===== src/rtl/enigma_step_ctrl.sv =====
// Enigma sequencing controller: owns rotor positions, steps them per keypress and
// walks one shared wiring lookup through the seven substitution stages.
module enigma_step_ctrl #(
   parameter logic [4:0] NOTCH1 = 5'd16,
   parameter logic [4:0] NOTCH2 = 5'd4,
   parameter logic [4:0] NOTCH3 = 5'd21
) (
   input  logic        clk,
   input  logic        rst,
   input  logic        key_valid,
   input  logic [4:0]  key_in,
   output logic        key_ready,
   input  logic        load_pos,
   input  logic [14:0] pos_init,
   output logic [14:0] pos,
   output logic [2:0]  lu_sel,
   output logic [4:0]  lu_in,
   output logic [4:0]  lu_rotate,
   input  logic [4:0]  lu_out,
   output logic        out_valid,
   output logic [4:0]  out_letter,
   output logic        err,
   output logic        busy
);

   typedef enum logic [1:0] {IDLE, STEP, PASS, DONE} state_t;

   if (NOTCH1 > 5'd25 || NOTCH2 > 5'd25 || NOTCH3 > 5'd25) begin : g_bad_notch
      $error("enigma_step_ctrl: notch parameters must be in 0..25");
   end

   function automatic logic [4:0] inc26(input logic [4:0] v);
      return (v == 5'd25) ? 5'd0 : v + 5'd1;
   endfunction

   state_t     state, state_nx;
   logic [4:0] r1, r2, r3, letter;
   logic [4:0] r1_s, r2_s, r3_s, rot_nx;
   logic [2:0] stage_nx;
   logic       key_ok, init_ok;
   logic       accept, load_ok, load_bad, key_bad, abort, finish;

   assign pos       = {r3, r2, r1};
   assign busy      = (state != IDLE);
   assign key_ready = (state == IDLE) & ~load_pos & ~rst;
   assign key_ok    = (key_in != 5'd0) && (key_in <= 5'd26);
   assign init_ok   = (pos_init[4:0] <= 5'd25) && (pos_init[9:5] <= 5'd25) &&
                      (pos_init[14:10] <= 5'd25);

   // Double-step falls out of R2 also stepping on its own notch.
   assign r1_s = inc26(r1);
   assign r2_s = (r1 == NOTCH1 || r2 == NOTCH2) ? inc26(r2) : r2;
   assign r3_s = (r2 == NOTCH2) ? inc26(r3) : r3;

   // lu_sel doubles as the stage counter during PASS.
   assign stage_nx = lu_sel + 3'd1;
   always_comb begin
      rot_nx = 5'd0;
      case (stage_nx)
         3'd0, 3'd6: rot_nx = r1;
         3'd1, 3'd5: rot_nx = r2;
         3'd2, 3'd4: rot_nx = r3;
         default:    rot_nx = 5'd0;
      endcase
   end

   always_ff @(posedge clk) begin
      if (rst) state <= IDLE;
      else     state <= state_nx;
   end

   always_comb begin
      state_nx = state;
      accept   = 1'b0;
      load_ok  = 1'b0;
      load_bad = 1'b0;
      key_bad  = 1'b0;
      abort    = 1'b0;
      finish   = 1'b0;
      case (state)
         IDLE: begin
            if (load_pos) begin
               load_ok  = init_ok;
               load_bad = ~init_ok;
            end else if (key_valid) begin
               if (key_ok) begin
                  accept   = 1'b1;
                  state_nx = STEP;
               end else begin
                  key_bad = 1'b1;
               end
            end
         end
         STEP: state_nx = PASS;
         PASS: begin
            if (lu_out == 5'd0) begin
               abort    = 1'b1;
               state_nx = IDLE;
            end else if (lu_sel == 3'd6) begin
               finish   = 1'b1;
               state_nx = DONE;
            end
         end
         DONE: state_nx = IDLE;
         default: state_nx = IDLE;
      endcase
   end

   always_ff @(posedge clk) begin
      if (rst) begin
         r1         <= 5'd0;
         r2         <= 5'd0;
         r3         <= 5'd0;
         letter     <= 5'd0;
         lu_sel     <= 3'd0;
         lu_in      <= 5'd0;
         lu_rotate  <= 5'd0;
         out_valid  <= 1'b0;
         out_letter <= 5'd0;
         err        <= 1'b0;
      end else begin
         err       <= load_bad | key_bad | abort;
         out_valid <= finish;
         if (load_ok) {r3, r2, r1} <= pos_init;
         if (accept)  letter <= key_in;
         if (state == STEP) begin
            {r3, r2, r1} <= {r3_s, r2_s, r1_s};
            lu_sel       <= 3'd0;
            lu_in        <= letter;
            lu_rotate    <= r1_s;
         end
         if (state == PASS && !abort && !finish) begin
            lu_sel    <= stage_nx;
            lu_in     <= lu_out;
            lu_rotate <= rot_nx;
         end
         if (finish) out_letter <= lu_out;
      end
   end

endmodule


===== config.mk =====
export PLATFORM = ihp-sg13g2
export DESIGN_NAME = enigma_step_ctrl
export DESIGN_NICKNAME = d
export VERILOG_FILES = /design/src/rtl/enigma_step_ctrl.sv
export SDC_FILE = /design/constraint.sdc
export NUM_CORES = 1
export LEC_CHECK = 0
export BUFFER_PORTS_ARGS = -buffer_cell sg13g2_buf_2
export CORE_ASPECT_RATIO = 0.9
export CORE_MARGIN = 24
export CORE_UTILIZATION = 45
export CTS_BUF_LIST = sg13g2_buf_8
export DETAILED_ROUTE_END_ITERATION = 6
export PLACE_DENSITY = 0.68
export SYNTH_ARGS = -nofsm -noshare
export SYNTH_HDL_FRONTEND = slang
export SYNTH_SLANG_ARGS = --single-unit

===== constraint.sdc =====
create_clock -name clk -period 2.8 [get_ports clk]
set_input_delay 0.84 -clock clk [delete_from_list [all_inputs] [get_ports clk]]
set_output_delay 0.84 -clock clk [all_outputs]
set_load 0.02 [all_outputs]

==> metrics.md, run 1 <==
| Metric | Value |
|---|---|
| Status | `complete, no violations` |
| Hold Path Stages | `2` |
| CP Max Fanout | `8` |
| Post-route DRC | `0` |
| Core ar. | `~10,000 um2` |
| Fmax | `about 0.5 GHz` |
| Worst setup EP type | `primary output` |
| Post-CTS sizing | `0` |
| H-Tree Depth | `3` |
| Row cnt | `25` |
| Least-Margin Pin Slew | `around 0.34 ns` |
| Max IR drop VDD | `between 5000 and 6000 uV` |
| Worst setup SP type | `input port` |
| Critical path data arrival time | `roughly 1.2 ns` |
| DP Cell Count | `around 460` |
| Layout area overhead | `22.9%` |
| Clock power share | `between 20% and 30%` |
| Max-fanout violation count | `0` |
| Vias in the first global route | `between 2k and 3k` |
| Worst-Skew Late Latency | `~0.18 ns` |
| CTS tree | `done` |
| Largest net degree at the start of global routing | `9` |
| Yosys cell types | `31` |
| CP Depth | `3` |
| Port Buffers | `65` |
| Final setup fails | `0` |
| Fin. max-slew vios | `0` |
| Slew headroom | `between 80 and 90%` |
| Mapped Avg Cell Area | `roughly 14 um2` |
| Global-route wire length before repair | `~18,000 um` |
| Post-Route WL | `11,700 um` |
| Grt total ovfl | `0` |
| Initial antenna violation count | `0` |
| Hold buffers post-CTS | `0` |
| Clock-pin transition on the worst setup and hold timing paths | `0.03 ns` |
| Post-DRT Antenna Nets | `0` |
| Multi-input gate area | `between 2000 and 3000 um2` |
| Worst hold path class | `reg -> reg` |
| Maxcap violations | `0` |
| # IOs | `66` |
| Sink Count | `42` |
| Crit-path cells | `buf_2, nor3_1, buf_2` |
| Req. time, crit path | `between 1.5 and 2 ns` |
| Internal power | `~1.2 mW` |
| Slowest-stage cell, CP | `buf_2` |
| Switching share of power | `22.6%` |
| P per Cell Area | `between 200 and 300 nW/um2` |
| Final Critical Period | `approximately 2.0 ns` |
| Reg2Reg Depth | `7` |
| Routed via count | `between 2k and 3k` |
| Initial Utilization | `47.6%` |
| Hpwl dp | `around 9700 um` |
| CTS max path bufs | `2` |
| Layout cell share with drive strength beyond 1 | `approximately 16%` |
| Postcts setup bufs | `0` |
| Wirelength per Cell | `between 20 and 25 um` |
| Synth warnings | `1` |
| Final GP Congestion | `between 0.5 and 0.6` |
| Final cell count without fillers | `approximately 480` |
| Clock root cell | `buf_8` |
| Worst Path Buf+Inv | `2` |
| Die width | `~160 um` |
| RSZ-0062 raised after global routing | `no` |
| Sequential share of power | `a little under three fifths` |
| Combinational share of power | `17.5%` |
| Setup TNS | `0 ns` |
| Cell Area, Synth | `4990 um2` |
| Die footprint | `around 24,000 um2` |
| Sw power | `approximately 0.36 mW` |
| FILL cells | `slightly above 600` |
| Antenna diodes | `0` |
| Cells after Synth | `349` |
| Final hold vios | `0` |
| Tap Count | `0` |
| Final Skew | `around 0.0048 ns` |
| DRT Pass-1 Iters | `4` |
| Critical path class | `in -> out` |
| FF+latch count, synth | `42` |
| Num CTS Buffers | `9` |
| Critical path's most frequent cell | `buf_2` |
| Register area share after synthesis | `41.2%` |
| GRT Total Usage | `~7%` |
| Leakage | `slightly below 300 nW` |
| CP delay by family, top | `buffers and inverters` |
| Worst path max stage delay | `around 0.13 ns` |
| NumNets Final | `~500` |
| Via-to-Cell Ratio | `5.85` |
| FF/Latch Area | `just over 2000 um2` |
| Tcrit/Tclk final | `72.5%` |
| Die Ht | `~150 um` |
| DR iter-0 viols | `between 150 and 200` |
-- cell families after synthesis --
group	count (synthesis)	synth area share (%)
other	1	0.145
AND/OR/NAND/NOR	161	28.2
flip-flops	42	41.2
AO/OA/AOI/OAI	84	17.6
XOR/XNOR	1	0.291
multiplexers	17	6.18
buffers and inverters	43	6.40
-- worst min-delay path, cell delays in order (launching register included) --
cell and delay (ns):
dfrbpq_1 0.17, nand2_1 0.03, a21oi_1 0.05
-- layout make-up --
type                       instances  share of cell area [%]
timing repair buffer              97                    13.4
clock inverter                     6                   0.532
tie                               42                    4.97
sequential                        42                    33.5
multi-input combinational        263                    42.5
clock buffer                       9                    3.46
inverter                          18                    1.60
-- per-stage QoR --
| step | worst slack [ns] | instance area (um2) | utilization [%] | total power, mW | hold WS (ns) |
|---|---|---|---|---|---|
| finish | 0.769 | 6130 | 58.5 | 1.58 | 0.294 |
| CTS | 0.758 | 6130 | 58.5 | 1.59 | 0.300 |
| floorplan | 0.640 | 5290 | - | 1.08 | 0.277 |
| global placement | 0.759 | 5890 | 56.2 | 1.18 | 0.289 |
| global route | 0.734 | 6130 | 58.5 | 1.66 | 0.313 |
| detailed placement | 0.734 | 5890 | 56.2 | 1.18 | 0.291 |
-- layout by cell type (no fill, tap or decap), types with 2 or more instances in the layout --
cell type	n
buf_2	65
dfrbpq_1	42
tiehi	42
nand2_1	33
buf_1	32
nor2_1	30
a21oi_1	30
o21ai_1	27
inv_1	24
nand3_1	19
nor3_1	18
mux2_1	17
and2_1	16
nand2b_1	15
a221oi_1	15
buf_8	9
nor2b_1	8
a21o_1	6
a22oi_1	6
or2_1	4
and3_1	4
nor4_1	3
nand3b_1	3
nand4_1	2
and4_1	2
-- flip-flops by register name, indices dropped and copies added (netlist names) --
register and cells:
r3 5, state 2, err 1, lu_sel 3
r2 5, lu_in 5, letter 5, out_valid 1
lu_rotate 5, r1 5, out_letter 5
-- power groups by stage --
stage	Clock (mW)	Sequential (mW)	Combinational [mW]
final	0.409	0.898	0.278
after global routing	0.446	0.903	0.308
after CTS	0.417	0.898	0.278
after detailed placement	0	0.906	0.276
after global placement	0	0.905	0.275
after floorplan	0	0.919	0.165
-- per-layer routing --
metal | vias to the layer above | wire length [um] | GRT usage (%)
Metal3 | 63 | 5380 | 11.1
Metal2 | 1267 | 6050 | 17.0
Metal5 | - | 0 | 0
Metal1 | 1460 | - | -
Metal4 | 0 | 300 | 0
-- cells in the mapped netlist, drive strengths merged --
| master | n | share of area, % |
|---|---|---|
| or2 | 4 | 0.73 |
| nor2 | 31 | 4.6 |
| a22oi | 6 | 1.3 |
| buf | 25 | 4.4 |
| tiehi | 1 | 0.15 |
| nand3 | 19 | 3.5 |
| nor3 | 19 | 3.6 |
| or3 | 1 | 0.25 |
| and4 | 2 | 0.58 |
| a21oi | 30 | 5.5 |
| o21ai | 27 | 4.9 |
| and2 | 16 | 2.9 |
| nand4 | 2 | 0.44 |
| and3 | 4 | 1.0 |
| nor4 | 3 | 0.65 |
| nor2b | 9 | 1.7 |
| nand2b | 15 | 2.7 |
| inv | 18 | 2.0 |
| nand2 | 33 | 4.8 |
| xor2 | 1 | 0.29 |
| nand3b | 3 | 0.76 |
| a21o | 6 | 1.5 |
| dfrbpq | 42 | 41 |
| a221oi | 15 | 4.4 |
| mux2 | 17 | 6.2 |
-- worst paths after layout --
| check | start | endpoint | slack, ns |
|---|---|---|---|
| hold / removal | out_letter[0]$_SDFFE_PP0P_ | out_letter[0]$_SDFFE_PP0P_ | 0.29 |
| hold reg to reg | out_letter[0]$_SDFFE_PP0P_ | out_letter[0]$_SDFFE_PP0P_ | 0.29 |
| setup reg to reg | state[0]$_SDFFE_PP0P_ | lu_rotate[3]$_SDFFE_PP0P_ | 1.31 |
| setup / recovery | rst | key_ready | 0.77 |
Note: power is estimated with default switching activity, not from simulation.
==> run 2: changes to the inputs <==
--- a/config.mk
+++ b/config.mk
@@ -5,13 +5,14 @@
 export SDC_FILE = /design/constraint.sdc
 export NUM_CORES = 1
 export LEC_CHECK = 0
+export ABC_AREA = 1
 export BUFFER_PORTS_ARGS = -buffer_cell sg13g2_buf_2
 export CORE_ASPECT_RATIO = 0.9
 export CORE_MARGIN = 24
 export CORE_UTILIZATION = 45
 export CTS_BUF_LIST = sg13g2_buf_8
 export DETAILED_ROUTE_END_ITERATION = 6
-export PLACE_DENSITY = 0.68
+export PLACE_DENSITY = 0.71
 export SYNTH_ARGS = -nofsm -noshare
 export SYNTH_HDL_FRONTEND = slang
 export SYNTH_SLANG_ARGS = --single-unit
==> constraint.sdc (replaced) <==
create_clock -name clk -period 1.65 [get_ports clk]
set_input_delay 0.495 -clock clk [delete_from_list [all_inputs] [get_ports clk]]
set_output_delay 0.495 -clock clk [all_outputs]
set_load 0.02 [all_outputs]
==> run 2 against run 1 <==
Net effect:
- utilization decreased by 0.97 points
- register-to-register slack got worse by 0.98 ns
- non-clock buffer count shrank 17
- critical path type unchanged
- combinational power is 120% higher
- sequential share of layout area up 1.6 points
- cell area down 4.6%
- highest routed layer is now Metal5
- synthesized cell count up 5.4%
- sequential power increased by 82%
==> metrics.md, run 2 <==
| Metric | Value |
|---|---|
| Status | `complete, no violations` |
| Yosys cell types | `24` |
| Crit-path cells | `buf_2, inv_1, nand2_1, nor2_1, buf_2` |
| Final Instance Area | `slightly below 6000 um2` |
| Yosys top cell by area | `dfrbpq_1` |
| Top_reg_cell synth | `dfrbpq_1` |
| DR iter-0 viols | `between 100 and 150` |
| Final Critical Period | `around 1.4 ns` |
| Core ar. | `~10,000 um2` |
| Global routing Metal2 resource utilization | `between 10 and 15%` |
| Antenna diodes | `0` |
| P per Cell Area | `about 500 nW/um2` |
| GRT Total Usage | `between 6 and 7%` |
| Largest net degree at the start of global routing | `9` |
| Register area share after synthesis | `approximately 44%` |
| Worst path max stage delay | `0.11 ns` |
| Post-Route WL | `about 10,000 um` |
| Compound-Gate Fraction of Synth Area | `roughly an eighth` |
| FF+latch count, synth | `42` |
| Num CTS Buffers | `9` |
| Least-Margin Pin Slew | `between 0.2 and 0.3 ns` |
| Reg2Reg Setup Slack | `between 0.3 and 0.4 ns` |
| Most frequent cells in the layout | `nand2_1 (84), buf_2 (66), nor2_1 (56)` |
| Postcts setup bufs | `0` |
| Metal3 wire len | `around 4800 um` |
| Via-to-Cell Ratio | `about 5.2` |
| Place WS | `0.165 ns` |
| Layout area overhead | `24.4%` |
| Final setup margin | `around 0.28 ns` |
| Commonest cells in the netlist | `nand2_1 (84), nor2_1 (56), dfrbpq_1 (42)` |
| Post-route DRC | `0` |
| Mux cell area share after synthesis | `0%` |
| Synth warnings | `1` |
| Fmax | `about 0.73 GHz` |
| Layout cell share with drive strength beyond 1 | `roughly 18%` |
| Cells after Synth | `about 370` |
| Port Buffers | `65` |
| Critical path's most frequent cell | `buf_2` |
| Post-DRT Antenna Nets | `0` |
| Final GP Congestion | `between 0.5 and 0.6` |
| Tcrit/Tclk final | `between 80% and 90%` |
| Critical path class | `in -> out` |
| Hold buffers post-CTS | `0` |
| FF/Latch Area | `2060 um2` |
| XOR/XNOR Fraction of Synth Area | `under 10%` |
| Die Ht | `roughly 140 um` |
| Routed wl Metal4 | `roughly 160 um` |
| DP Area | `between 5000 and 6000 um2` |
| Worst setup SP type | `input port` |
| WL Metal2 | `~5200 um` |
| Synth top area cells | `dfrbpq_1 (44%), nand2_1 (13%), nor2_1 (8.6%)` |
| Leakage | `288 nW` |
| End of the worst hold path | `out_letter[0]$_SDFFE_PP0P_` |
| CTS tree | `done` |
| Post-CTS sizing | `0` |
| Final setup fails | `0` |
| Cell Area, Synth | `around 4700 um2` |
| Cell with the most instances after synthesis | `nand2_1` |
| Reg2Reg Depth | `9` |
| Routed via count | `around 2.6k` |
| Clock root cell | `buf_8` |
| Post-synth top area share | `43.8%` |
| Worst-Skew Late Latency | `about 0.17 ns` |
| Die footprint | `roughly 23,000 um2` |
| Total power | `slightly below 3 mW` |
| Vias in the first global route | `roughly 2.6k` |
| Global route hottest layer | `Metal2` |
| Most common cell after layout, fill and taps aside | `nand2_1` |
| DRT Pass-1 Iters | `4` |
| Row cnt | `25` |
| Max IR drop VDD | `between 10,000 and 15,000 uV` |
| Setup TNS | `0 ns` |
| Worst setup EP type | `primary output` |
| CTS max path bufs | `2` |
| R2r endpoint | `r3[0]$_SDFFE_PP0P_` |
| Metal4 usage | `0%` |
| Slowest-stage cell, CP | `buf_2` |
| Req. time, crit path | `about 1.2 ns` |
| Final hold vios | `0` |
| Global-route wire length before repair | `16,200 um` |
| NumNets Final | `just over 500` |
| CP Max Fanout | `3` |
| Simple-gate portion of the synthesized area | `34.7%` |
| Hpwl dp | `8420 um` |
| Critical path data arrival time | `~0.87 ns` |
| FILL cells | `roughly 610` |
| RSZ-0062 raised after global routing | `no` |
| Tap Count | `0` |
| Slew headroom | `approximately nine tenths` |
| Mapped Avg Cell Area | `between 10 and 15 um2` |
| Die width | `roughly 160 um` |
| Sink Count | `42` |
| Multi-input gate area | `2320 um2` |
| Clock-pin transition on the worst setup and hold timing paths | `around 0.03 ns` |
| Worst hold path class | `reg -> reg` |
| H-Tree Depth | `3` |
| Max-fanout violation count | `0` |
| Hold Path Stages | `2` |
| Grt total ovfl | `0` |
| Fin. max-slew vios | `0` |
| GR Util Metal3 | `between 10% and 20%` |
| Initial antenna violation count | `0` |
| Worst hold start | `out_letter[0]$_SDFFE_PP0P_` |
| Final Skew | `approximately 0.0034 ns` |
| Initial Utilization | `a little under half` |
| Maxcap violations | `0` |
| RR Startpoint | `state[1]$_SDFFE_PP0P_` |
| Wirelength per Cell | `20.8 um` |
| Main combinational cell family by area after synthesis | `simple AND/OR/NAND/NOR gates` |
| # IOs | `66` |
[run 2: cell types whose count changed after synthesis, sizes merged, moves of 9 or more]
cell	change
a21oi	+11
a221oi	-15
and2	-15
buf	-15
inv	+22
mux2	-17
nand2	+53
nand2b	-12
nor2	+30
nor2b	+12
nor3	-12
o21ai	-9
[run 2: through the flow]
step | instances | hold slack, ns | utilization [%]
after floorplan | 409 | 0.284 | -
after global placement | 479 | 0.275 | 55.2
after detailed placement | 479 | 0.277 | 55.2
after CTS | 494 | 0.285 | 57.6
after global routing | 494 | 0.317 | 57.6
final | 494 | 0.284 | 57.6
[run 2: worst max-delay path by stage]
stage                                      from                 end
after detailed placement            pos_init[6]  r1[1]$_SDFFE_PP0P_
final                                  load_pos           key_ready
after global placement              pos_init[6]  r3[0]$_SDFFE_PP0P_
after floorplan                             rst           key_ready
after CTS                              load_pos           key_ready
after global routing      state[1]$_SDFFE_PP0P_  r3[0]$_SDFFE_PP0P_
[run 2: kinds of logic after synthesis]
group	after synthesis
other	1
buffers and inverters	50
AOI/OAI and AO/OA	62
and+or+nand+nor	205
xor gates and xnor gates	8
DFF	42
[run 2: area by class of cell]
class / instances / area share, %
Tie cell: 42 / 5.21
Clock buffer: 9 / 3.63
Timing Repair Buffer: 80 / 12.0
Sequential cell: 42 / 35.2
Clock inverter: 6 / 0.558
Multi-Input combinational cell: 275 / 39.6
Inverter: 40 / 3.88
[run 2: worst max-delay path, delay by kind of cell]
family / cells / cell delay (ns)
buf+inv: 3 / 0.22
simple gates: 2 / 0.16
[run 2: report_power, final]
part	switching (mW)	internal [mW]
logic	0.384	0.241
clock network	0.275	0.411
registers	0.0873	1.54
total	0.746	2.20
[run 2: metal layers]
metal	vias to the layer above	part of all wire [%]
Metal2	1109	51
Metal3	38	47
Metal1	1412	-
Metal5	-	0.70
Metal4	7	1.5
==> run 3: changes to the inputs <==
--- a/config.mk
+++ b/config.mk
@@ -12,7 +12,7 @@
 export CORE_UTILIZATION = 45
 export CTS_BUF_LIST = sg13g2_buf_8
 export DETAILED_ROUTE_END_ITERATION = 6
-export PLACE_DENSITY = 0.71
+export PLACE_DENSITY = 0.69
 export SYNTH_ARGS = -nofsm -noshare
 export SYNTH_HDL_FRONTEND = slang
 export SYNTH_SLANG_ARGS = --single-unit
==> constraint.sdc (replaced) <==
create_clock -name clk -period 1.3 [get_ports clk]
set_input_delay 0.39 -clock clk [delete_from_list [all_inputs] [get_ports clk]]
set_output_delay 0.39 -clock clk [all_outputs]
set_load 0.02 [all_outputs]
==> run 3 against run 2 <==
Net effect:
- clock power rose by 29%
- largest cell class unchanged
- critical path depth is 5 higher
- clock skew grew 0.0016 ns
- cell count increased by 3.6%
- register-to-register slack lost 0.20 ns
- sequential power rose by 26%
- flip-flop and latch count unchanged
- critical endpoint is now r3[3]$_SDFFE_PP0P_
- worst setup slack got worse by 0.17 ns
==> metrics.md, run 3 (synthesized netlist as in run 2, its figures left out) <==
| Metric | Value |
|---|---|
| Die footprint | `roughly 23,000 um2` |
| Row cnt | `25` |
| Combinational share of power | `22.6%` |
| Sink Count | `42` |
| Die Ht | `between 100 and 150 um` |
| Global-route wire length before repair | `16,500 um` |
| Slew headroom | `roughly nine tenths` |
| Initial Utilization | `between 40% and 50%` |
| Layout area overhead | `27.8%` |
| NumNets Final | `~540` |
| Sw power | `0.981 mW` |
| Maxcap violations | `0` |
| Final Critical Period | `~1.2 ns` |
| Hpwl dp | `about 8700 um` |
| Worst setup EP type | `flip-flop` |
| Metal4 usage | `0%` |
| Critical path class | `in -> reg` |
| Max-fanout violation count | `0` |
| Via-to-Cell Ratio | `between 5 and 6` |
| Grt total ovfl | `0` |
| Final hold vios | `0` |
| Clock-pin transition on the worst setup and hold timing paths | `0.03 ns` |
| Fmax | `between 0.8 and 0.9 GHz` |
| Crit-path cells | `buf_2, nor2_1, nor2_1, nor2_1, nand3_1, nand2_2, nand2_1, nand2_1, nand2_1, nor2b_1` |
| P per Cell Area | `about 630 nW/um2` |
| Routed via count | `about 2.6k` |
| Switching share of power | `around a quarter` |
| Post-DRT Antenna Nets | `0` |
| Port Buffers | `between 60 and 70` |
| Vias in the first global route | `between 2k and 3k` |
| DRT Pass-1 Iters | `4` |
| Layout cell share with drive strength beyond 1 | `18.0%` |
| FILL cells | `just over 600` |
| Critical path data arrival time | `between 1 and 1.5 ns` |
| Antenna diodes | `0` |
| Post-route DRC | `0` |
| Final Instance Area | `around 6000 um2` |
| Sequential share of power | `~54%` |
| Most common cell after layout, fill and taps aside | `nand2_1` |
| Clock power share | `a little under a quarter` |
| H-Tree Depth | `3` |
| CTS max path bufs | `2` |
| Fin util | `approximately three fifths` |
| Final Skew | `about 0.0051 ns` |
| Tap Count | `0` |
| Least-Margin Pin Slew | `roughly 0.22 ns` |
| Clock root cell | `buf_8` |
| Slowest-stage cell, CP | `nand3_1` |
| Hold buffers post-CTS | `0` |
| Num CTS Buffers | `9` |
| Req. time, crit path | `1.35 ns` |
| Initial antenna violation count | `0` |
| Internal power | `roughly 2.8 mW` |
| Global routing Metal2 resource utilization | `15.1%` |
| Worst setup SP type | `input port` |
| Core ar. | `about 10,000 um2` |
| Final GP Congestion | `about 0.5` |
| Wirelength per Cell | `roughly 20 um` |
| GR Util Metal3 | `between 10% and 20%` |
| Tcrit/Tclk final | `about 90%` |
| RSZ-0062 raised after global routing | `no` |
| Worst path max stage delay | `roughly 0.17 ns` |
| CP Max Fanout | `7` |
| Status | `complete, no violations` |
| Largest net degree at the start of global routing | `9` |
| Most frequent cells in the layout | `nand2_1 (84), buf_2 (69), nor2_1 (56)` |
| DP Area | `about 5700 um2` |
| Worst-Skew Late Latency | `approximately 0.17 ns` |
| Global route hottest layer | `Metal2` |
| Fin. max-slew vios | `0` |
| Max IR drop VDD | `between 5000 and 6000 uV` |
| # IOs | `66` |
| Final setup fails | `0` |
| GRT Total Usage | `around 6.5%` |
| DR iter-0 viols | `roughly 120` |
| CTS tree | `done` |
| Die width | `about 160 um` |
| Post-Route WL | `10,500 um` |
| Total power | `~3.8 mW` |
| Worst hold path class | `reg -> reg` |
| Leakage | `between 200 and 300 nW` |
[run 3: cell types whose count changed in the layout (fill, tap and decap cells not counted)]
cell / delta
a21oi_1: -1
buf_2: +3
a21oi_2: +1
buf_1: +14
buf_8: +1
[run 3: critical path: cells and delay by family]
kind,cells,cell delay [ns]
and+or+nand+nor,9,0.79
buffers and inverters,1,0.06
[run 3: area by class of cell]
class | count | area [um2] | share of cell area (%)
multi-input combinational | 275 | 2320 | 38.6
sequential | 42 | 2060 | 34.2
timing repair buffer | 98 | 853 | 14.2
tie | 42 | 305 | 5.07
inverter | 40 | 227 | 3.78
clock buffer | 9 | 212 | 3.53
clock inverter | 6 | 32.7 | 0.544
[run 3: stage by stage]
step / setup slack (ns) / cells / hold WS, ns / setup TNS (ns)
floorplan: 0.0849 / 409 / 0.284 / 0
global placement: -0.0202 / 496 / 0.276 / -0.0370
detailed placement: -0.0314 / 496 / 0.283 / -0.173
CTS: 0.112 / 511 / 0.291 / 0
global route: 0.00623 / 512 / 0.308 / 0
finish: 0.113 / 512 / 0.288 / 0
[run 3: path summary, 6_finish.rpt]
path | startpoint | to | slack, ns | depth (start not counted)
worst max-delay path | pos_init[6] | r3[3]$_SDFFE_PP0P_ | 0.11 | 10
worst min-delay path | out_letter[1]$_SDFFE_PP0P_ | out_letter[1]$_SDFFE_PP0P_ | 0.29 | 2
worst max register to register | state[0]$_SDFFE_PP0P_ | r3[3]$_SDFFE_PP0P_ | 0.13 | 9
worst min register to register | out_letter[1]$_SDFFE_PP0P_ | out_letter[1]$_SDFFE_PP0P_ | 0.29 | 2
[run 3: power groups by stage]
stage,clock [mW],combinational (mW),sequential [mW]
finish,0.885,0.861,2.06
floorplan,0,0.473,2.13
global route,0.959,0.967,2.08
detailed placement,0,0.858,2.08
CTS,0.907,0.862,2.06
global placement,0,0.848,2.08
[run 3: routing by layer]
layer / vias to the layer above / wire length (um)
Metal4: 0 / 140
Metal1: 1448 / -
Metal5: - / 0
Metal3: 35 / 4950
Metal2: 1112 / 5360
[run 3: what timing repair did]
item,CTS,global route
setup endpoints to repair,0,2
setup buffers,0,1
endpoints found under the hold margin,0,0
gates resized for setup,0,1
